==> config.mk <==
export PLATFORM = ihp-sg13g2
export DESIGN_NAME = hook_ctrl_flat
export DESIGN_NICKNAME = d
export VERILOG_FILES = /design/src/rtl/hook_pkg.sv /design/src/rtl/hook_ctrl_if.sv /design/src/rtl/hook_sway.sv /design/src/rtl/hook_ctrl.sv /design/src/flat_wrapper.sv
export SDC_FILE = /design/constraint.sdc
export NUM_CORES = 1
export LEC_CHECK = 0
export BUFFER_PORTS_ARGS = -buffer_cell sg13g2_buf_2
export CORE_ASPECT_RATIO = 1.4
export CORE_UTILIZATION = 40
export CTS_CLUSTER_DIAMETER = 150
export CTS_CLUSTER_SIZE = 6
export DETAILED_ROUTE_END_ITERATION = 16
export GPL_TIMING_DRIVEN = 0
export SYNTH_ARGS = -nofsm -noshare
export SYNTH_HDL_FRONTEND = slang
export SYNTH_SLANG_ARGS = --single-unit
==> constraint.sdc <==
create_clock -name clk -period 1.8 [get_ports clk]
set_input_delay 0.09 -clock clk [delete_from_list [all_inputs] [get_ports clk]]
set_output_delay 0.09 -clock clk [all_outputs]
set_load 0.03 [all_outputs]
==> src/rtl/hook_pkg.sv <==
// hook_pkg: shared types and default constants for the fishing-hook controller.
//   hook_state_e : controller states (idle / dropping / waiting at bottom / reeling in)
//   POS_W        : width of the h/v position buses, in tenths of a pixel
//   *_DEF        : default geometry, motion steps and timing used by hook_ctrl and hook_sway
package hook_pkg;

  localparam int unsigned POS_W = 14;

  localparam int unsigned V_TOP_DEF            = 720;
  localparam int unsigned V_BOTTOM_DEF         = 4700;
  localparam int unsigned H_HOME_DEF           = 2580;
  localparam int unsigned DROP_STEP_DEF        = 20;
  localparam int unsigned REEL_STEP_DEF        = 30;
  localparam int unsigned REEL_STEP_HOOKED_DEF = 15;
  localparam int unsigned WAIT_TICKS_DEF       = 120;
  localparam int unsigned SWAY_STEP_DEF        = 5;
  localparam int unsigned SWAY_AMP_DEF         = 60;

  typedef enum logic [1:0] {
    StIdle,
    StDrop,
    StWait,
    StReel
  } hook_state_e;

endpackage

==> src/rtl/hook_ctrl_if.sv <==
// hook_ctrl_if: control/status bundle between the game logic and hook_ctrl.
//   tick, cast, reel, caught : one-cycle pulses into the controller
//   h_position, v_position   : hook position in tenths of a pixel
//   hooked, landed, busy     : controller status
// Modports: master drives the pulses (game side), slave is the controller.
interface hook_ctrl_if;

  logic                       tick;
  logic                       cast;
  logic                       reel;
  logic                       caught;
  logic [hook_pkg::POS_W-1:0] h_position;
  logic [hook_pkg::POS_W-1:0] v_position;
  logic                       hooked;
  logic                       landed;
  logic                       busy;

  modport master (
    output tick, cast, reel, caught,
    input  h_position, v_position, hooked, landed, busy
  );

  modport slave (
    input  tick, cast, reel, caught,
    output h_position, v_position, hooked, landed, busy
  );

endinterface

==> src/rtl/hook_sway.sv <==
// hook_sway: horizontal triangle-wave sway of the hook while it is out of the boat.
// Only instantiated when HOOK_SWAY_EN is defined.
//   clk, rst_n : clock, asynchronous active-low reset
//   tick       : motion strobe (already gated against control-event cycles)
//   enable     : low snaps the hook back to home and restarts the rising phase
//   home       : centre column
//   h_position : current column
module hook_sway
  import hook_pkg::*;
#(
  parameter int unsigned SWAY_STEP = SWAY_STEP_DEF,
  parameter int unsigned SWAY_AMP  = SWAY_AMP_DEF
) (
  input  logic             clk,
  input  logic             rst_n,
  input  logic             tick,
  input  logic             enable,
  input  logic [POS_W-1:0] home,
  output logic [POS_W-1:0] h_position
);

  localparam logic signed [POS_W:0] Step = (POS_W + 1)'(SWAY_STEP);
  localparam logic signed [POS_W:0] Amp  = (POS_W + 1)'(SWAY_AMP);

  // Offset from home is kept instead of the absolute column so reset is a constant.
  logic signed [POS_W:0] off_q, off_d;
  logic                  falling_q, falling_d;
  logic signed [POS_W:0] h_full;

  always_comb begin
    off_d     = off_q;
    falling_d = falling_q;
    if (!enable) begin
      off_d     = '0;
      falling_d = 1'b0;
    end else if (tick) begin
      if (!falling_q) begin
        if (off_q + Step >= Amp) begin
          off_d     = Amp;
          falling_d = 1'b1;
        end else begin
          off_d = off_q + Step;
        end
      end else begin
        if (off_q - Step <= -Amp) begin
          off_d     = -Amp;
          falling_d = 1'b0;
        end else begin
          off_d = off_q - Step;
        end
      end
    end
  end

  always_ff @(posedge clk or negedge rst_n) begin
    if (!rst_n) begin
      off_q     <= '0;
      falling_q <= 1'b0;
    end else begin
      off_q     <= off_d;
      falling_q <= falling_d;
    end
  end

  always_comb begin
    h_full     = $signed({1'b0, home}) + off_q;
    h_position = h_full[POS_W-1:0];
  end

endmodule

==> src/rtl/hook_ctrl.sv <==
// hook_ctrl: fishing-hook state machine. Drops the hook on cast, waits at the bottom,
// reels back in on request, on a catch or after a timeout, and pulses landed when a
// hooked fish reaches the surface row. All motion happens on tick cycles only.
//   clk, rst_n : clock, asynchronous active-low reset
//   bus        : hook_ctrl_if.slave (tick/cast/reel/caught in; positions and status out)
// Optional feature: define HOOK_SWAY_EN to sway the hook horizontally via hook_sway;
// otherwise h_position is the constant H_HOME.
module hook_ctrl
  import hook_pkg::*;
#(
  parameter int unsigned V_TOP            = V_TOP_DEF,
  parameter int unsigned V_BOTTOM         = V_BOTTOM_DEF,
  parameter int unsigned H_HOME           = H_HOME_DEF,
  parameter int unsigned DROP_STEP        = DROP_STEP_DEF,
  parameter int unsigned REEL_STEP        = REEL_STEP_DEF,
  parameter int unsigned REEL_STEP_HOOKED = REEL_STEP_HOOKED_DEF,
  parameter int unsigned WAIT_TICKS       = WAIT_TICKS_DEF
) (
  input logic        clk,
  input logic        rst_n,
  hook_ctrl_if.slave bus
);

  localparam logic [POS_W:0]   VTop           = (POS_W + 1)'(V_TOP);
  localparam logic [POS_W:0]   VBottom        = (POS_W + 1)'(V_BOTTOM);
  localparam logic [POS_W:0]   DropStep       = (POS_W + 1)'(DROP_STEP);
  localparam logic [POS_W:0]   ReelStep       = (POS_W + 1)'(REEL_STEP);
  localparam logic [POS_W:0]   ReelStepHooked = (POS_W + 1)'(REEL_STEP_HOOKED);
  localparam logic [POS_W-1:0] HHome          = POS_W'(H_HOME);
  localparam logic [7:0]       WaitTicks      = 8'(WAIT_TICKS);

  hook_state_e      state_q, state_d;
  logic [POS_W-1:0] v_q, v_d;
  logic             hooked_q, hooked_d;
  logic             landed_q, landed_d;
  logic [7:0]       wait_cnt_q, wait_cnt_d;
  logic [POS_W:0]   drop_sum;
  logic [POS_W:0]   reel_step;

  always_comb begin
    state_d    = state_q;
    v_d        = v_q;
    hooked_d   = hooked_q;
    landed_d   = 1'b0;
    wait_cnt_d = wait_cnt_q;
    drop_sum   = {1'b0, v_q} + DropStep;
    reel_step  = hooked_q ? ReelStepHooked : ReelStep;

    unique case (state_q)
      StIdle: begin
        if (bus.cast) begin
          state_d = StDrop;
        end
      end
      StDrop, StWait: begin
        // Control events win over tick: state changes, the hook does not move.
        if (bus.caught || bus.reel) begin
          state_d  = StReel;
          hooked_d = hooked_q | bus.caught;
        end else if (bus.tick) begin
          if (state_q == StDrop) begin
            if (drop_sum >= VBottom) begin
              v_d        = VBottom[POS_W-1:0];
              state_d    = StWait;
              wait_cnt_d = '0;
            end else begin
              v_d = drop_sum[POS_W-1:0];
            end
          end else begin
            wait_cnt_d = wait_cnt_q + 8'd1;
            if (wait_cnt_d == WaitTicks) begin
              state_d = StReel;
            end
          end
        end
      end
      StReel: begin
        if (bus.tick) begin
          // Compare before subtracting so a step larger than v cannot wrap.
          if ({1'b0, v_q} <= VTop + reel_step) begin
            v_d      = VTop[POS_W-1:0];
            state_d  = StIdle;
            landed_d = hooked_q;
            hooked_d = 1'b0;
          end else begin
            v_d = v_q - reel_step[POS_W-1:0];
          end
        end
      end
      default: state_d = StIdle;
    endcase
  end

  always_ff @(posedge clk or negedge rst_n) begin
    if (!rst_n) begin
      state_q    <= StIdle;
      v_q        <= VTop[POS_W-1:0];
      hooked_q   <= 1'b0;
      landed_q   <= 1'b0;
      wait_cnt_q <= '0;
    end else begin
      state_q    <= state_d;
      v_q        <= v_d;
      hooked_q   <= hooked_d;
      landed_q   <= landed_d;
      wait_cnt_q <= wait_cnt_d;
    end
  end

  assign bus.v_position = v_q;
  assign bus.hooked     = hooked_q;
  assign bus.landed     = landed_q;
  assign bus.busy       = (state_q != StIdle);

`ifdef HOOK_SWAY_EN
  logic sway_tick;
  logic sway_en;

  // No sway on edges where a control event changes state.
  assign sway_tick = bus.tick && (state_q != StIdle) &&
                     !(((state_q == StDrop) || (state_q == StWait)) && (bus.caught || bus.reel));
  // Uses next state so the hook is back at home on the edge that enters idle.
  assign sway_en   = (state_d != StIdle);

  hook_sway #(
    .SWAY_STEP (SWAY_STEP_DEF),
    .SWAY_AMP  (SWAY_AMP_DEF)
  ) u_sway (
    .clk        (clk),
    .rst_n      (rst_n),
    .tick       (sway_tick),
    .enable     (sway_en),
    .home       (HHome),
    .h_position (bus.h_position)
  );
`else
  assign bus.h_position = HHome;
`endif

endmodule

==> src/flat_wrapper.sv <==
// flat-port wrapper written by rule: the top's interface ports become plain ports
module hook_ctrl_flat import hook_pkg::*;
#(
  parameter int unsigned V_TOP            = V_TOP_DEF,
  parameter int unsigned V_BOTTOM         = V_BOTTOM_DEF,
  parameter int unsigned H_HOME           = H_HOME_DEF,
  parameter int unsigned DROP_STEP        = DROP_STEP_DEF,
  parameter int unsigned REEL_STEP        = REEL_STEP_DEF,
  parameter int unsigned REEL_STEP_HOOKED = REEL_STEP_HOOKED_DEF,
  parameter int unsigned WAIT_TICKS       = WAIT_TICKS_DEF
)
  (clk, rst_n, bus_tick, bus_cast, bus_reel, bus_caught, bus_h_position, bus_v_position, bus_hooked, bus_landed, bus_busy);
  hook_ctrl_if bus_i ();
  input logic clk;
  input logic rst_n;
  input wire logic [$bits(bus_i.tick)-1:0] bus_tick;
  input wire logic [$bits(bus_i.cast)-1:0] bus_cast;
  input wire logic [$bits(bus_i.reel)-1:0] bus_reel;
  input wire logic [$bits(bus_i.caught)-1:0] bus_caught;
  output wire logic [$bits(bus_i.h_position)-1:0] bus_h_position;
  output wire logic [$bits(bus_i.v_position)-1:0] bus_v_position;
  output wire logic [$bits(bus_i.hooked)-1:0] bus_hooked;
  output wire logic [$bits(bus_i.landed)-1:0] bus_landed;
  output wire logic [$bits(bus_i.busy)-1:0] bus_busy;
  assign bus_i.tick = bus_tick;
  assign bus_i.cast = bus_cast;
  assign bus_i.reel = bus_reel;
  assign bus_i.caught = bus_caught;
  assign bus_h_position = bus_i.h_position;
  assign bus_v_position = bus_i.v_position;
  assign bus_hooked = bus_i.hooked;
  assign bus_landed = bus_i.landed;
  assign bus_busy = bus_i.busy;
  hook_ctrl #(.V_TOP(V_TOP), .V_BOTTOM(V_BOTTOM), .H_HOME(H_HOME), .DROP_STEP(DROP_STEP), .REEL_STEP(REEL_STEP), .REEL_STEP_HOOKED(REEL_STEP_HOOKED), .WAIT_TICKS(WAIT_TICKS)) u_core (.clk(clk), .rst_n(rst_n), .bus(bus_i));
endmodule
==> ihp-sg13g2_excerpts/config.mk <==
# From ihp-sg13g2/config.mk (excerpt)
# A value set with ?= is a default, which the design's own settings replace.
export DONT_USE_CELLS += \
sg13g2_lgcp_1 \
sg13g2_sighold \
sg13g2_slgcp_1 \
sg13g2_dfrbp_2
export CORE_MARGIN ?= 17.5
export PLACE_DENSITY ?= 0.65
export MIN_ROUTING_LAYER    ?= Metal2
export MAX_ROUTING_LAYER    ?= Metal5
==> ihp-sg13g2_excerpts/tech.lef <==
# From ihp-sg13g2/lef/sg13g2_tech.lef (excerpt)
LAYER Metal1
  TYPE ROUTING ;
  DIRECTION HORIZONTAL ;
  PITCH 0.42 ;
  WIDTH 0.16 ;
END Metal1
LAYER Metal2
  TYPE ROUTING ;
  DIRECTION VERTICAL ;
  PITCH 0.48 ;
  WIDTH 0.20 ;
END Metal2
LAYER Metal3
  TYPE ROUTING ;
  DIRECTION HORIZONTAL ;
  PITCH 0.42 ;
  WIDTH 0.20 ;
END Metal3
LAYER Metal4
  TYPE ROUTING ;
  DIRECTION VERTICAL ;
  PITCH 0.48 ;
  WIDTH 0.20 ;
END Metal4
LAYER Metal5
  TYPE ROUTING ;
  DIRECTION HORIZONTAL ;
  PITCH 0.42 ;
  WIDTH 0.20 ;
END Metal5
# From ihp-sg13g2/lef/sg13g2_stdcell.lef (excerpt)
SITE CoreSite
  CLASS CORE ;
  SIZE 0.48 BY 3.78 ;
END CoreSite
==> ihp-sg13g2_excerpts/setRC.tcl <==
# From ihp-sg13g2/setRC.tcl (excerpt)
# Resistance in kohm and capacitance in pF, per um of wire. Final timing uses extracted values instead.
set_layer_rc -layer Metal2 -resistance 2.53519E-03 -capacitance 1.69121E-04
set_layer_rc -layer Metal3 -resistance 1.54329E-03 -capacitance 1.82832E-04
set_layer_rc -layer Metal4 -resistance 6.31424E-04 -capacitance 1.66454E-04
set_layer_rc -layer Metal5 -resistance 6.84051E-04 -capacitance 8.57431E-05
set_wire_rc -signal -resistance 2.07259E-03 -capacitance 1.73072E-04
set_wire_rc -clock -resistance 2.48603E-03 -capacitance 1.44812E-04
==> ihp-sg13g2_excerpts/cells.lib <==
/* Parts of the Liberty data used for synthesis and timing (excerpt, values as in the source).
   Cells: for some kinds of gate, the type with the most total area after synthesis of the first
   run. Some cells of the worst setup path after layout of the first run are included. Some of that
   path's arcs have their delay table, with only the index points near the path's slews and loads.
   Of an arc's conditions, only those that set its delay on the path are kept. Other cells,
   attributes and tables are omitted. */
/* ihp-sg13g2/lib/sg13g2_stdcell_typ_1p20V_25C.lib */
library (sg13g2_stdcell_typ_1p20V_25C) {
  delay_model : table_lookup;
  capacitive_load_unit (1,pf);
  leakage_power_unit : "1pW";
  time_unit : "1ns";
  voltage_unit : "1V";
  nom_temperature : 25;
  nom_voltage : 1.2;
  operating_conditions (sg13g2_stdcell_typ_1p20V_25C) {
    process : 1;
    temperature : 25;
    voltage : 1.2;
  }
  lu_table_template (TIMING_DELAY_7x7ds1) {
    variable_1 : input_net_transition;
    variable_2 : total_output_net_capacitance;
  }
  cell (sg13g2_a21oi_1) {
    area : 9.072;
    cell_leakage_power : 114.477;
    pin (Y) {
      direction : "output";
      function : "!((A1*A2)+B1)";
      timing () {
        related_pin : "A1";
        timing_sense : negative_unate;
        timing_type : combinational;
        cell_fall (TIMING_DELAY_7x7ds1) {
          index_1 ("0.0186, 0.0966");
          index_2 ("0.001, 0.0234");
          values ( \
            "0.0394872, 0.134277", \
            "0.0686326, 0.176287" \
          );
        }
      }
      timing () {
        related_pin : "B1";
        timing_sense : negative_unate;
        timing_type : combinational;
        when : "(A1 * !A2)";
        cell_fall (TIMING_DELAY_7x7ds1) {
          index_1 ("0.0186, 0.0966, 0.174, 0.3294");
          index_2 ("0.001, 0.0234");
          values ( \
            "0.0222611, 0.0743531", \
            "0.0440485, 0.120523", \
            "0.0556424, 0.155019", \
            "0.0705636, 0.206756" \
          );
        }
      }
    }
    pin (A1) {
      direction : "input";
      capacitance : 0.00301392;
    }
    pin (A2) {
      direction : "input";
      capacitance : 0.00304949;
    }
    pin (B1) {
      direction : "input";
      capacitance : 0.00287829;
    }
  }
  cell (sg13g2_buf_1) {
    area : 7.2576;
    cell_leakage_power : 110.317;
    pin (X) {
      direction : "output";
      function : "A";
      timing () {
        related_pin : "A";
        timing_sense : positive_unate;
        timing_type : combinational;
        cell_rise (TIMING_DELAY_7x7ds1) {
          index_1 ("0.0186, 0.0966");
          index_2 ("0.0234, 0.039");
          values ( \
            "0.115315, 0.158891", \
            "0.149228, 0.192875" \
          );
        }
      }
    }
    pin (A) {
      direction : "input";
      capacitance : 0.00226339;
    }
  }
  cell (sg13g2_dfrbpq_1) {
    area : 48.9888;
    cell_leakage_power : 510.516;
    pin (Q) {
      direction : "output";
      function : "IQ";
      timing () {
        related_pin : "CLK";
        timing_sense : non_unate;
        timing_type : rising_edge;
        cell_fall (TIMING_DELAY_7x7ds1) {
          index_1 ("0.0186, 0.0966, 0.174");
          index_2 ("0.001, 0.0234, 0.039");
          values ( \
            "0.154285, 0.209118, 0.243731", \
            "0.191894, 0.246853, 0.281603", \
            "0.217177, 0.272107, 0.306819" \
          );
        }
      }
    }
    pin (CLK) {
      direction : "input";
      capacitance : 0.00276968;
    }
    pin (D) {
      direction : "input";
      capacitance : 0.00141962;
    }
    pin (RESET_B) {
      direction : "input";
      capacitance : 0.00508666;
    }
    ff (IQ,IQN) {
      clear : "RESET_B'";
      clocked_on : "CLK";
      next_state : "D";
    }
  }
  cell (sg13g2_inv_2) {
    area : 7.2576;
    pin (Y) {
      direction : "output";
      function : "!(A)";
      timing () {
        related_pin : "A";
        timing_sense : negative_unate;
        timing_type : combinational;
        cell_rise (TIMING_DELAY_7x7ds1) {
          index_1 ("0.0186, 0.0966");
          index_2 ("0.001, 0.0468, 0.078");
          values ( \
            "0.0178818, 0.0843021, 0.127549", \
            "0.0336635, 0.126716, 0.171697" \
          );
        }
      }
    }
    pin (A) {
      direction : "input";
      capacitance : 0.00567488;
    }
  }
  cell (sg13g2_nand3_1) {
    area : 9.072;
    pin (Y) {
      direction : "output";
      function : "!(A*B*C)";
      timing () {
        related_pin : "C";
        timing_sense : negative_unate;
        timing_type : combinational;
        cell_fall (TIMING_DELAY_7x7ds1) {
          index_1 ("0.0186, 0.0966, 0.174");
          index_2 ("0.001, 0.0234");
          values ( \
            "0.0571511, 0.192513", \
            "0.0828929, 0.223763", \
            "0.099889, 0.250183" \
          );
        }
      }
    }
    pin (A) {
      direction : "input";
      capacitance : 0.00287977;
    }
    pin (B) {
      direction : "input";
      capacitance : 0.00300949;
    }
    pin (C) {
      direction : "input";
      capacitance : 0.00297917;
    }
  }
  cell (sg13g2_o21ai_1) {
    area : 9.072;
    cell_leakage_power : 126.64;
    pin (Y) {
      direction : "output";
      function : "!((A1+A2)*B1)";
      timing () {
        related_pin : "A2";
        timing_sense : negative_unate;
        timing_type : combinational;
        cell_rise (TIMING_DELAY_7x7ds1) {
          index_1 ("0.0186, 0.0966");
          index_2 ("0.001, 0.0234");
          values ( \
            "0.0584838, 0.216364", \
            "0.0878974, 0.251992" \
          );
        }
      }
    }
    pin (A1) {
      direction : "input";
      capacitance : 0.00337155;
    }
    pin (A2) {
      direction : "input";
      capacitance : 0.0033406;
    }
    pin (B1) {
      direction : "input";
      capacitance : 0.00320963;
    }
  }
}
Cells and area after synthesis of the first run, for the excerpt's cell types:

Cells by type
* dfrbpq_1: number 26, area of all instances 1273.7 µm²
* o21ai_1: number 27, area of all instances 244.9 µm²
* a21oi_1: number 22, area of all instances 199.6 µm²
* buf_1: number 19, area of all instances 137.9 µm²
* nand3_1: number 11, area of all instances 99.8 µm²
* inv_2: number 1, area of all instances 7.3 µm²
* other types (27): number 153, area of all instances 1482.1 µm²
* all cells: number 259, area of all instances 3445.2 µm²

Worst setup path after layout of the first run, arc by arc:

Loads are pin plus wire capacitance. Wire resistance can move a delay away from a plain table lookup.

* kind: reg2reg
* launch clock arrival: 0.1983 ns

Arcs
* dfrbpq_1: timing arc CLK to Q, edges rise to fall, wire delay to the input 0.0000 ns, input transition 0.0534 ns, fanout 5, load 0.0237 pF, arc delay 0.2264 ns
* inv_2: timing arc A to Y, edges fall to rise, wire delay to the input 0.0003 ns, input transition 0.0785 ns, fanout 2, load 0.0060 pF, arc delay 0.0395 ns
* buf_1: timing arc A to X, edges rise to rise, wire delay to the input 0.0000 ns, input transition 0.0303 ns, fanout 8, load 0.0386 pF, arc delay 0.1625 ns
* nand3_1: timing arc C to Y, edges rise to fall, wire delay to the input 0.0006 ns, input transition 0.1623 ns, fanout 2, load 0.0119 pF, arc delay 0.1694 ns
* a221oi_1: timing arc A1 to Y, edges fall to rise, wire delay to the input 0.0002 ns, input transition 0.1256 ns, fanout 1, load 0.0032 pF, arc delay 0.1623 ns
* buf_2: timing arc A to X, edges rise to rise, wire delay to the input 0.0000 ns, input transition 0.1151 ns, fanout 2, load 0.0127 pF, arc delay 0.1175 ns
* buf_1: timing arc A to X, edges rise to rise, wire delay to the input 0.0001 ns, input transition 0.0399 ns, fanout 8, load 0.0375 pF, arc delay 0.1636 ns
* buf_2: timing arc A to X, edges rise to rise, wire delay to the input 0.0003 ns, input transition 0.1579 ns, fanout 3, load 0.0164 pF, arc delay 0.1369 ns
* buf_2: timing arc A to X, edges rise to rise, wire delay to the input 0.0001 ns, input transition 0.0481 ns, fanout 8, load 0.0450 pF, arc delay 0.1376 ns
* a21oi_1: timing arc B1 to Y, edges rise to fall, wire delay to the input 0.0002 ns, input transition 0.1004 ns, fanout 1, load 0.0039 pF, arc delay 0.0547 ns
* o21ai_1: timing arc A2 to Y, edges fall to rise, wire delay to the input 0.0000 ns, input transition 0.0658 ns, fanout 1, load 0.0046 pF, arc delay 0.1024 ns
* a21oi_1: timing arc A1 to Y, edges rise to fall, wire delay to the input 0.0000 ns, input transition 0.0922 ns, fanout 1, load 0.0025 pF, arc delay 0.0743 ns

* arrival time: 1.7474 ns
* data required time: 1.8841 ns
* setup slack: 0.1366 ns

==> impl_metrics.env, run 1 <==
export IMPL_status="complete, no violations"
export IMPL_metal3_length_um=3070
export IMPL_yosys_area_top_type="dfrbpq_1"
export IMPL_reg2regPathDepth=11
export IMPL_finalSetupTns_ns=0
export IMPL_track_usage_pct=6.66
export IMPL_synth_area_sq_um=3450
export IMPL_yosys_top_cells_area="dfrbpq_1, o21ai_1, a21oi_1, buf_1, a21o_1"
export IMPL_grt_pass1_wl_um=12500
export IMPL_htree_levels=2
export IMPL_drtIter0Drc=135
export IMPL_fmax_mhz=601
export IMPL_clk_latency_ns=0.20
export IMPL_grt_max_degree=9
export IMPL_leakagePower_nw=276
export IMPL_ys_flop_type="dfrbpq_1"
export IMPL_tightest_slew_ns=0.301
export IMPL_dp_hpwl_um=5940
export IMPL_grt_pass1_vias=1992
export IMPL_synth_seq_cells=26
export IMPL_drive_above_1_share_pct=12.3
export IMPL_yosysWarnings=1
export IMPL_min_period_ns=1.66
export IMPL_ctsHoldBuffers=0
export IMPL_synth_most_common_cell="o21ai_1"
export IMPL_rows=28
export IMPL_gp_congestion=0.470
export IMPL_wl_per_cell_um=24.3
export IMPL_min_delay_path_depth=3
export IMPL_cp_arrival_ns=1.75
export IMPL_worstSetupPathType="reg -> reg"
export IMPL_hold_class="in -> reg"
export IMPL_crit_required_ns=1.88
export IMPL_metal2_length_um=4200
export IMPL_nets=322
export IMPL_yosys_top_cells_count="o21ai_1, dfrbpq_1, a21oi_1, buf_1"
export IMPL_ir_drop_mv=3.31
export IMPL_finClkSkew_ns=0.0112
export IMPL_synth_cell_types=33
export IMPL_ys_seq_area_share_pct=37.0
export IMPL_cp_end_kind="register"
export IMPL_core_sq_um=8230
export IMPL_initial_core_util_pct=41.9
export IMPL_drv_fanout=0
export IMPL_root_buffer="buf_4"
export IMPL_cts_tree="built"
export IMPL_path_clk_slew_ns=0.05
export IMPL_die_y_um=145
export IMPL_crit_start="u_core.bus.v_position[5]"
export IMPL_start_kind="register"
export IMPL_place_ws_ns=0.0966
export IMPL_layout_setup_ws_ns=0.137
export IMPL_ant_nets=0
export IMPL_rsz0062_at_grt="no"
export IMPL_postSynthCellCount=259
export IMPL_fin_hold_ws_ns=0.0870
export IMPL_avgSynthCellArea_sq_um=13.3
export IMPL_antenna_found_initial=0
export IMPL_crit_fanout=8
export IMPL_viasPerCell=6.31
export IMPL_rr_startpoint="u_core.bus.v_position[5]"
export IMPL_die_area_sq_um=16400
export IMPL_post_route_drc_count=0
export IMPL_antenna_cells=0
export IMPL_maxCapViolCount=0
export IMPL_cts_made_buffers=5
export IMPL_setup_viol=0
export IMPL_metal4_length_um=405
export IMPL_cts_path_max_buffers=2
export IMPL_die_x_um=113
export IMPL_cts_sinks=26
export IMPL_total_power_w=0.00196
export IMPL_min_from="bus_caught"
export IMPL_wl_um=7670
export IMPL_first_pass_iters=5
export IMPL_timing_final_crit_share_pct=92.4
export IMPL_area_growth_syn_to_layout_pct=14.2
export IMPL_synth_top_area_share_pct=37.0
export IMPL_rrSetupSlack_ns=0.14
export IMPL_hold_viol=0
export IMPL_slew_headroom_pct=88.0
export IMPL_maxSlewViolCount=0
export IMPL_nWellTaps=0
export IMPL_vias=1993
export IMPL_power_density_nw_per_um2=499
export IMPL_io_pins=37
export IMPL_portBuffers=22
export IMPL_grt_ovfl_total=0
through the flow:
stage | utilization (%) | std cells | cell area (sq um)
6_report | 47.8 | 316 | 3930
5_1_grt | 47.8 | 316 | 3930
4_1_cts | 47.8 | 316 | 3930
3_5_place_dp | 46.8 | 309 | 3850
3_3_place_gp | 45.3 | 293 | 3730
2_1_floorplan | - | 271 | 3530
state kept, by name, summed over array words and instances (netlist names):
| register | cells |
|---|---|
| u_core.wait_cnt_q | 8 |
| u_core.state_q | 2 |
| u_core.bus.v_position | 14 |
| u_core.bus.landed | 1 |
| u_core.bus.hooked | 1 |
critical path, stage by stage (launching register included):
cell      delay [ns]
dfrbpq_1        0.23
inv_2           0.04
buf_1           0.16
nand3_1         0.17
a221oi_1        0.16
buf_2           0.12
buf_1           0.16
buf_2           0.14
buf_2           0.14
a21oi_1         0.05
o21ai_1         0.10
a21oi_1         0.07
cells by family after synthesis:
kind of cell,count (synthesis),synth area share [%]
XOR/XNOR,1,0.421
other,2,0.421
flip-flops,26,37.0
AO/OA/AOI/OAI,74,22.1
AND/OR/NAND/NOR,118,32.3
buffers and inverters,38,7.79
worst paths after layout:
path                                                  to
worst max register to register  u_core.bus.v_position[2]
worst min register to register      u_core.wait_cnt_q[2]
min in group asynchronous           u_core.wait_cnt_q[7]
worst min-delay path                   u_core.bus.hooked
worst max-delay path            u_core.bus.v_position[2]
max in group asynchronous              u_core.state_q[0]
report_power, final:
group | internal, W | total, W | switching, W
combinational | 0.000248 | 0.000698 | 0.000450
sequential | 0.000918 | 0.00102 | 0.0000992
clock | 0.000107 | 0.000248 | 0.000141
total | 0.00127 | 0.00196 | 0.000690
area by class of cell:
type	instances	area, sq um
sequential	26	1270
clock inverter	2	10.9
clock buffer	5	72.6
fill	534	4300
inverter	15	83.5
tie	14	102
timing repair buffer	38	318
multi-input combinational	193	1890
buffer	23	185
timing repair:
item	in CTS	in global routing
endpoints found under the setup margin	0	3
setup buffers	0	0
resized for setup	0	1
layout by cell type (no fill, tap or decap):
master and n:
a21o_1 9, a21oi_1 22, a21oi_2 2, a221oi_1 6
a22oi_1 8, and2_1 12, and3_1 2, and3_2 1
and4_1 3, buf_1 34, buf_2 25, buf_4 7
dfrbpq_1 26, inv_1 16, inv_2 1, nand2_1 15
nand2_2 1, nand2b_1 12, nand3_1 11, nand3b_1 1
nand4_1 6, nor2_1 15, nor2b_1 9, nor3_1 12
nor4_1 7, nor4_2 2, o21ai_1 27, or2_1 6
or3_1 1, or4_1 2, tiehi 4, tielo 10
xnor2_1 1
per-layer routing:
| layer | up-vias | track usage [%] | share of wire (%) |
|---|---|---|---|
| Metal1 | 1032 | - | - |
| Metal2 | 902 | 18.2 | 55 |
| Metal3 | 59 | 9.30 | 40 |
| Metal4 | 0 | 0 | 5.3 |
| Metal5 | - | 0 | 0 |
(Power assumes the default switching activity.)
==> run 2, diff against run 1 <==
--- a/config.mk
+++ b/config.mk
@@ -7,7 +7,7 @@
 export LEC_CHECK = 0
 export BUFFER_PORTS_ARGS = -buffer_cell sg13g2_buf_2
 export CORE_ASPECT_RATIO = 1.4
-export CORE_UTILIZATION = 40
+export CORE_UTILIZATION = 42
 export CTS_CLUSTER_DIAMETER = 150
 export CTS_CLUSTER_SIZE = 6
 export DETAILED_ROUTE_END_ITERATION = 16
==> run 2 against run 1 <==
  * Global-route usage is 0.35 points higher
  * Flip-flop and latch count stayed put
  * Die area is 3.5% lower
  * Non-clock buffer count stayed put
  * Critical endpoint unchanged
  * Largest cell class unchanged
  * Largest power group unchanged
==> impl_metrics.env, run 2 (same netlist as run 1, synthesis figures left out) <==
export IMPL_vias=2009
export IMPL_slew_headroom_pct=88.9
export IMPL_core_sq_um=7740
export IMPL_maxCapViolCount=0
export IMPL_tightest_slew_ns=0.279
export IMPL_leakagePower_nw=247
export IMPL_start_kind="register"
export IMPL_path_clk_slew_ns=0.06
export IMPL_fin_hold_ws_ns=0.101
export IMPL_hold_class="in -> reg"
export IMPL_cts_tree="built"
export IMPL_cp_arrival_ns=1.71
export IMPL_crit_start="u_core.bus.v_position[5]"
export IMPL_grt_use_metal3_pct=9.29
export IMPL_wl_um=7630
export IMPL_grt_busiest_layer="Metal2"
export IMPL_fmax_mhz=617
export IMPL_area_growth_syn_to_layout_pct=14.2
export IMPL_nets=322
export IMPL_drive_above_1_share_pct=12.7
export IMPL_total_power_w=0.00196
export IMPL_io_pins=37
export IMPL_cp_end_kind="register"
export IMPL_portBuffers=22
export IMPL_drtIter0Drc=165
export IMPL_finalSetupTns_ns=0
export IMPL_crit_fanout=8
export IMPL_post_route_drc_count=0
export IMPL_design_area_sq_um=3940
export IMPL_antenna_cells=0
export IMPL_finClkSkew_ns=0.0107
export IMPL_grt_ovfl_total=0
export IMPL_largest_reg_flops=14
export IMPL_final_cell_mix="buf_1, o21ai_1, buf_2, dfrbpq_1, a21oi_1"
export IMPL_antenna_found_initial=0
export IMPL_wl_per_cell_um=24.1
export IMPL_grt_pass1_wl_um=12600
export IMPL_power_density_nw_per_um2=497
export IMPL_worstSetupPathType="reg -> reg"
export IMPL_initial_core_util_pct=44.5
export IMPL_die_y_um=142
export IMPL_htree_levels=2
export IMPL_min_from="bus_caught"
export IMPL_rsz0062_at_grt="no"
export IMPL_die_area_sq_um=15900
export IMPL_ctsHoldBuffers=0
export IMPL_drv_fanout=0
export IMPL_timing_final_crit_share_pct=90.0
export IMPL_grt_max_degree=9
export IMPL_setup_viol=0
export IMPL_status="complete, no violations"
export IMPL_track_usage_pct=7.01
export IMPL_final_util_pct=50.8
export IMPL_ir_drop_mv=6.18
export IMPL_first_pass_iters=4
export IMPL_rr_startpoint="u_core.bus.v_position[5]"
export IMPL_nFillCells=489
export IMPL_grt_pass1_vias=1961
export IMPL_root_buffer="buf_4"
export IMPL_dp_hpwl_um=6030
export IMPL_rows=27
export IMPL_nWellTaps=0
export IMPL_metal2_usage_pct=20.0
export IMPL_crit_required_ns=1.89
export IMPL_cts_sinks=26
export IMPL_grtUsagemetal4_pct=0.153
export IMPL_ant_nets=0
export IMPL_layout_commonest_cell="buf_1"
export IMPL_cts_made_buffers=5
export IMPL_gp_congestion=0.486
export IMPL_viasPerCell=6.36
export IMPL_clk_latency_ns=0.20
export IMPL_placed_area_sq_um=3850
export IMPL_hold_viol=0
export IMPL_min_period_ns=1.62
export IMPL_maxSlewViolCount=0
export IMPL_die_x_um=112
export IMPL_cts_path_max_buffers=2
run 2: per-layer routing:
layer	vias up	share of wire [%]	wire length [um]
Metal1	1027	-	-
Metal5	-	0	0
Metal3	73	40	3040
Metal4	0	6.0	455
Metal2	909	54	4140
run 2: layout make-up:
type                    count  area, sq um  area share (%)
plain buffers              23          185            4.70
clock buffers               5         72.6            1.84
clock inverters             2         10.9           0.277
inverters                  15         83.5            2.12
multi-input cells         193         1890            48.0
flip-flops and latches     26         1270            32.4
tie cells                  14          102            2.58
repair buffers             38          319            8.11
run 2: worst paths after layout:
check / endpoint / slack (ns) / cells past startpoint
max: u_core.bus.v_position[2] / 0.18 / 11
min: u_core.bus.hooked / 0.10 / 3
max reg2reg: u_core.bus.v_position[2] / 0.18 / 11
min reg2reg: u_core.bus.hooked / 0.30 / 2
max in group asynchronous: u_core.wait_cnt_q[6] / 1.17 / 3
min in group asynchronous: u_core.bus.v_position[3] / 0.25 / 2
run 2: timing repair:
action                                  4_1_cts  5_1_grt
resized for setup                             0        2
endpoints found under the setup margin        0        5
setup buffers                                 0        0
endpoints found under the hold margin         0        0
run 2: critical path: stages, from the launching register on:
cell and delay [ns]:
dfrbpq_1 0.23, inv_2 0.05, buf_1 0.16, nand3_1 0.15, a221oi_1 0.18, buf_2 0.12, buf_2 0.12, buf_2 0.12
buf_2 0.14, a21oi_1 0.06, o21ai_1 0.11, a21oi_1 0.08
run 2: report_power, final:
| part | switching (W) | internal, W | total, W |
|---|---|---|---|
| Sequential | 0.0000993 | 0.000919 | 0.00102 |
| Combinational | 0.000448 | 0.000248 | 0.000696 |
| Clock | 0.000137 | 0.000106 | 0.000243 |
run 2: stage by stage:
step                      instances  setup slack (ns)
after floorplan                 271             0.534
after global placement          293             0.436
after detailed placement        309            0.0588
after CTS                       316            0.0377
after global routing            316            0.0306
final                           316             0.179
==> run 3, diff against run 2 <==
--- a/config.mk
+++ b/config.mk
@@ -12,6 +12,7 @@
 export CTS_CLUSTER_SIZE = 6
 export DETAILED_ROUTE_END_ITERATION = 16
 export GPL_TIMING_DRIVEN = 0
+export PLACE_DENSITY = 0.74
 export SYNTH_ARGS = -nofsm -noshare
 export SYNTH_HDL_FRONTEND = slang
 export SYNTH_SLANG_ARGS = --single-unit
==> run 3 against run 2 <==
  * Flip-flop and latch count is the same
  * Maximum frequency is 0.94% lower
  * Via count up 0.55%
  * Global-route usage hardly changed
  * Non-clock buffer count rose by 1
  * Largest cell class unchanged
  * Critical path depth unchanged
  * Sequential power about the same
  * Largest power group unchanged
==> impl_metrics.env, run 3 (same netlist as run 1, synthesis figures left out) <==
export IMPL_highest_layer="Metal4"
export IMPL_post_route_drc_count=0
export IMPL_root_buffer="buf_4"
export IMPL_regToRegEndpoint="u_core.bus.v_position[2]"
export IMPL_cp_arrival_ns=1.72
export IMPL_vias=2020
export IMPL_min_to="u_core.bus.hooked"
export IMPL_place_ws_ns=0.0331
export IMPL_viasPerCell=6.37
export IMPL_grt_pass1_wl_um=12300
export IMPL_rr_startpoint="u_core.bus.v_position[5]"
export IMPL_ant_nets=0
export IMPL_die_area_sq_um=15900
export IMPL_drtIter0Drc=145
export IMPL_critPathMostFrequentCell="buf_2"
export IMPL_min_delay_path_depth=3
export IMPL_dp_hpwl_um=5920
export IMPL_nFillCells=477
export IMPL_nWellTaps=0
export IMPL_io_pins=37
export IMPL_layout_area_seq_sq_um=1270
export IMPL_drv_fanout=0
export IMPL_rrSetupSlack_ns=0.16
export IMPL_cp_end_kind="register"
export IMPL_cts_path_max_buffers=2
export IMPL_start_kind="register"
export IMPL_crit_path_cell_trace="inv_2, buf_1, nand3_1, a221oi_1, buf_2, buf_2, buf_2, buf_2, a21oi_1, o21ai_1, a21oi_1"
export IMPL_metal2_length_um=4120
export IMPL_cts_made_buffers=5
export IMPL_path_delay_family="buffers and inverters"
export IMPL_drive_above_1_share_pct=12.6
export IMPL_first_pass_iters=4
export IMPL_initial_core_util_pct=44.5
export IMPL_die_y_um=142
export IMPL_reg2regPathDepth=11
export IMPL_nets=323
export IMPL_clk_latency_ns=0.20
export IMPL_area_growth_syn_to_layout_pct=14.4
export IMPL_rows=27
export IMPL_crit_required_ns=1.89
export IMPL_rsz0062_at_grt="no"
export IMPL_slew_headroom_pct=88.6
export IMPL_hold_viol=0
export IMPL_slowest_delay_ns=0.23
export IMPL_track_usage_pct=6.98
export IMPL_layout_commonest_cell="buf_1"
export IMPL_finalSetupTns_ns=0
export IMPL_min_from="bus_caught"
export IMPL_cts_sinks=26
export IMPL_portBuffers=22
export IMPL_cts_setup_buffers=0
export IMPL_timing_final_crit_share_pct=90.9
export IMPL_worstSetupPathType="reg -> reg"
export IMPL_total_power_w=0.00196
export IMPL_hold_class="in -> reg"
export IMPL_grt_max_degree=9
export IMPL_final_cell_mix="buf_1, o21ai_1, buf_2, dfrbpq_1, a21oi_1"
export IMPL_cts_tree="built"
export IMPL_maxCapViolCount=0
export IMPL_largest_reg_flops=14
export IMPL_ir_drop_mv=3.83
export IMPL_crit_fanout=8
export IMPL_path_clk_slew_ns=0.05
export IMPL_leakagePower_nw=251
export IMPL_power_density_nw_per_um2=497
export IMPL_gp_congestion=0.479
export IMPL_grt_pass1_vias=1975
export IMPL_metal3_length_um=3060
export IMPL_fin_hold_ws_ns=0.0785
export IMPL_tightest_slew_ns=0.286
export IMPL_htree_levels=2
export IMPL_multi_input_area_sq_um=1890
export IMPL_critPathBufInv=6
export IMPL_maxSlewViolCount=0
export IMPL_metal4_length_um=440
export IMPL_wl_per_cell_um=24.1
export IMPL_layout_setup_ws_ns=0.164
export IMPL_status="complete, no violations"
export IMPL_finClkSkew_ns=0.00834
export IMPL_antenna_cells=0
export IMPL_final_util_pct=50.9
export IMPL_core_sq_um=7740
export IMPL_min_period_ns=1.64
export IMPL_grt_ovfl_total=0
export IMPL_setup_viol=0
export IMPL_die_x_um=112
export IMPL_cpMaxStageDelayCell="dfrbpq_1"
export IMPL_fmax_mhz=611
export IMPL_wl_um=7630
export IMPL_antenna_found_initial=0
[run 3: changes by cell type in the layout (fill, tap and decap cells not counted), sizes merged]
cell	before	now
buf	66	67
[run 3: worst max path at each step]
stage	from	endpoint	cells past startpoint
floorplan	u_core.bus.v_position[2]	u_core.bus.v_position[12]	7
global placement	u_core.bus.v_position[5]	u_core.bus.v_position[2]	8
detailed placement	u_core.bus.v_position[5]	u_core.bus.v_position[8]	10
CTS	u_core.bus.v_position[5]	u_core.bus.v_position[8]	10
global route	u_core.bus.v_position[5]	u_core.bus.v_position[2]	11
finish	u_core.bus.v_position[5]	u_core.bus.v_position[2]	11
[run 3: power by group]
part           switching [W]  internal [W]
Combinational       0.000450      0.000249
Sequential         0.0000995      0.000919
Clock               0.000136      0.000106
[run 3: metal layers]
| layer | global-route usage, % | up-vias |
|---|---|---|
| Metal1 | - | 1036 |
| Metal2 | 19.5 | 914 |
| Metal4 | 0.367 | 0 |
| Metal3 | 9.45 | 70 |
| Metal5 | 0 | - |
[run 3: timing repair]
action,CTS,global route
hold buffers,0,0
gates resized for setup,0,2
endpoints found under the setup margin,0,7
[run 3: area by class of cell]
cell class | count | share of cell area, %
multi-input cells | 193 | 47.9
flip-flops and latches | 26 | 32.3
repair buffers | 39 | 8.28
plain buffers | 23 | 4.69
tie cells | 14 | 2.58
inverters | 15 | 2.12
clock buffers | 5 | 1.84
clock inverters | 2 | 0.276
[run 3: through the flow]
stage,area [sq um],cells
after floorplan,3530,271
after CTS,3940,317
after global routing,3940,317
final,3940,317
after detailed placement,3860,310
after global placement,3730,293
[run 3: worst reg2reg max path, stage delays in order (launching register included)]
cell and delay, ns:
dfrbpq_1 0.23, inv_2 0.04, buf_1 0.16, nand3_1 0.17, a221oi_1 0.19, buf_2 0.12, buf_2 0.13, buf_2 0.11
buf_2 0.14, a21oi_1 0.06, o21ai_1 0.10, a21oi_1 0.07
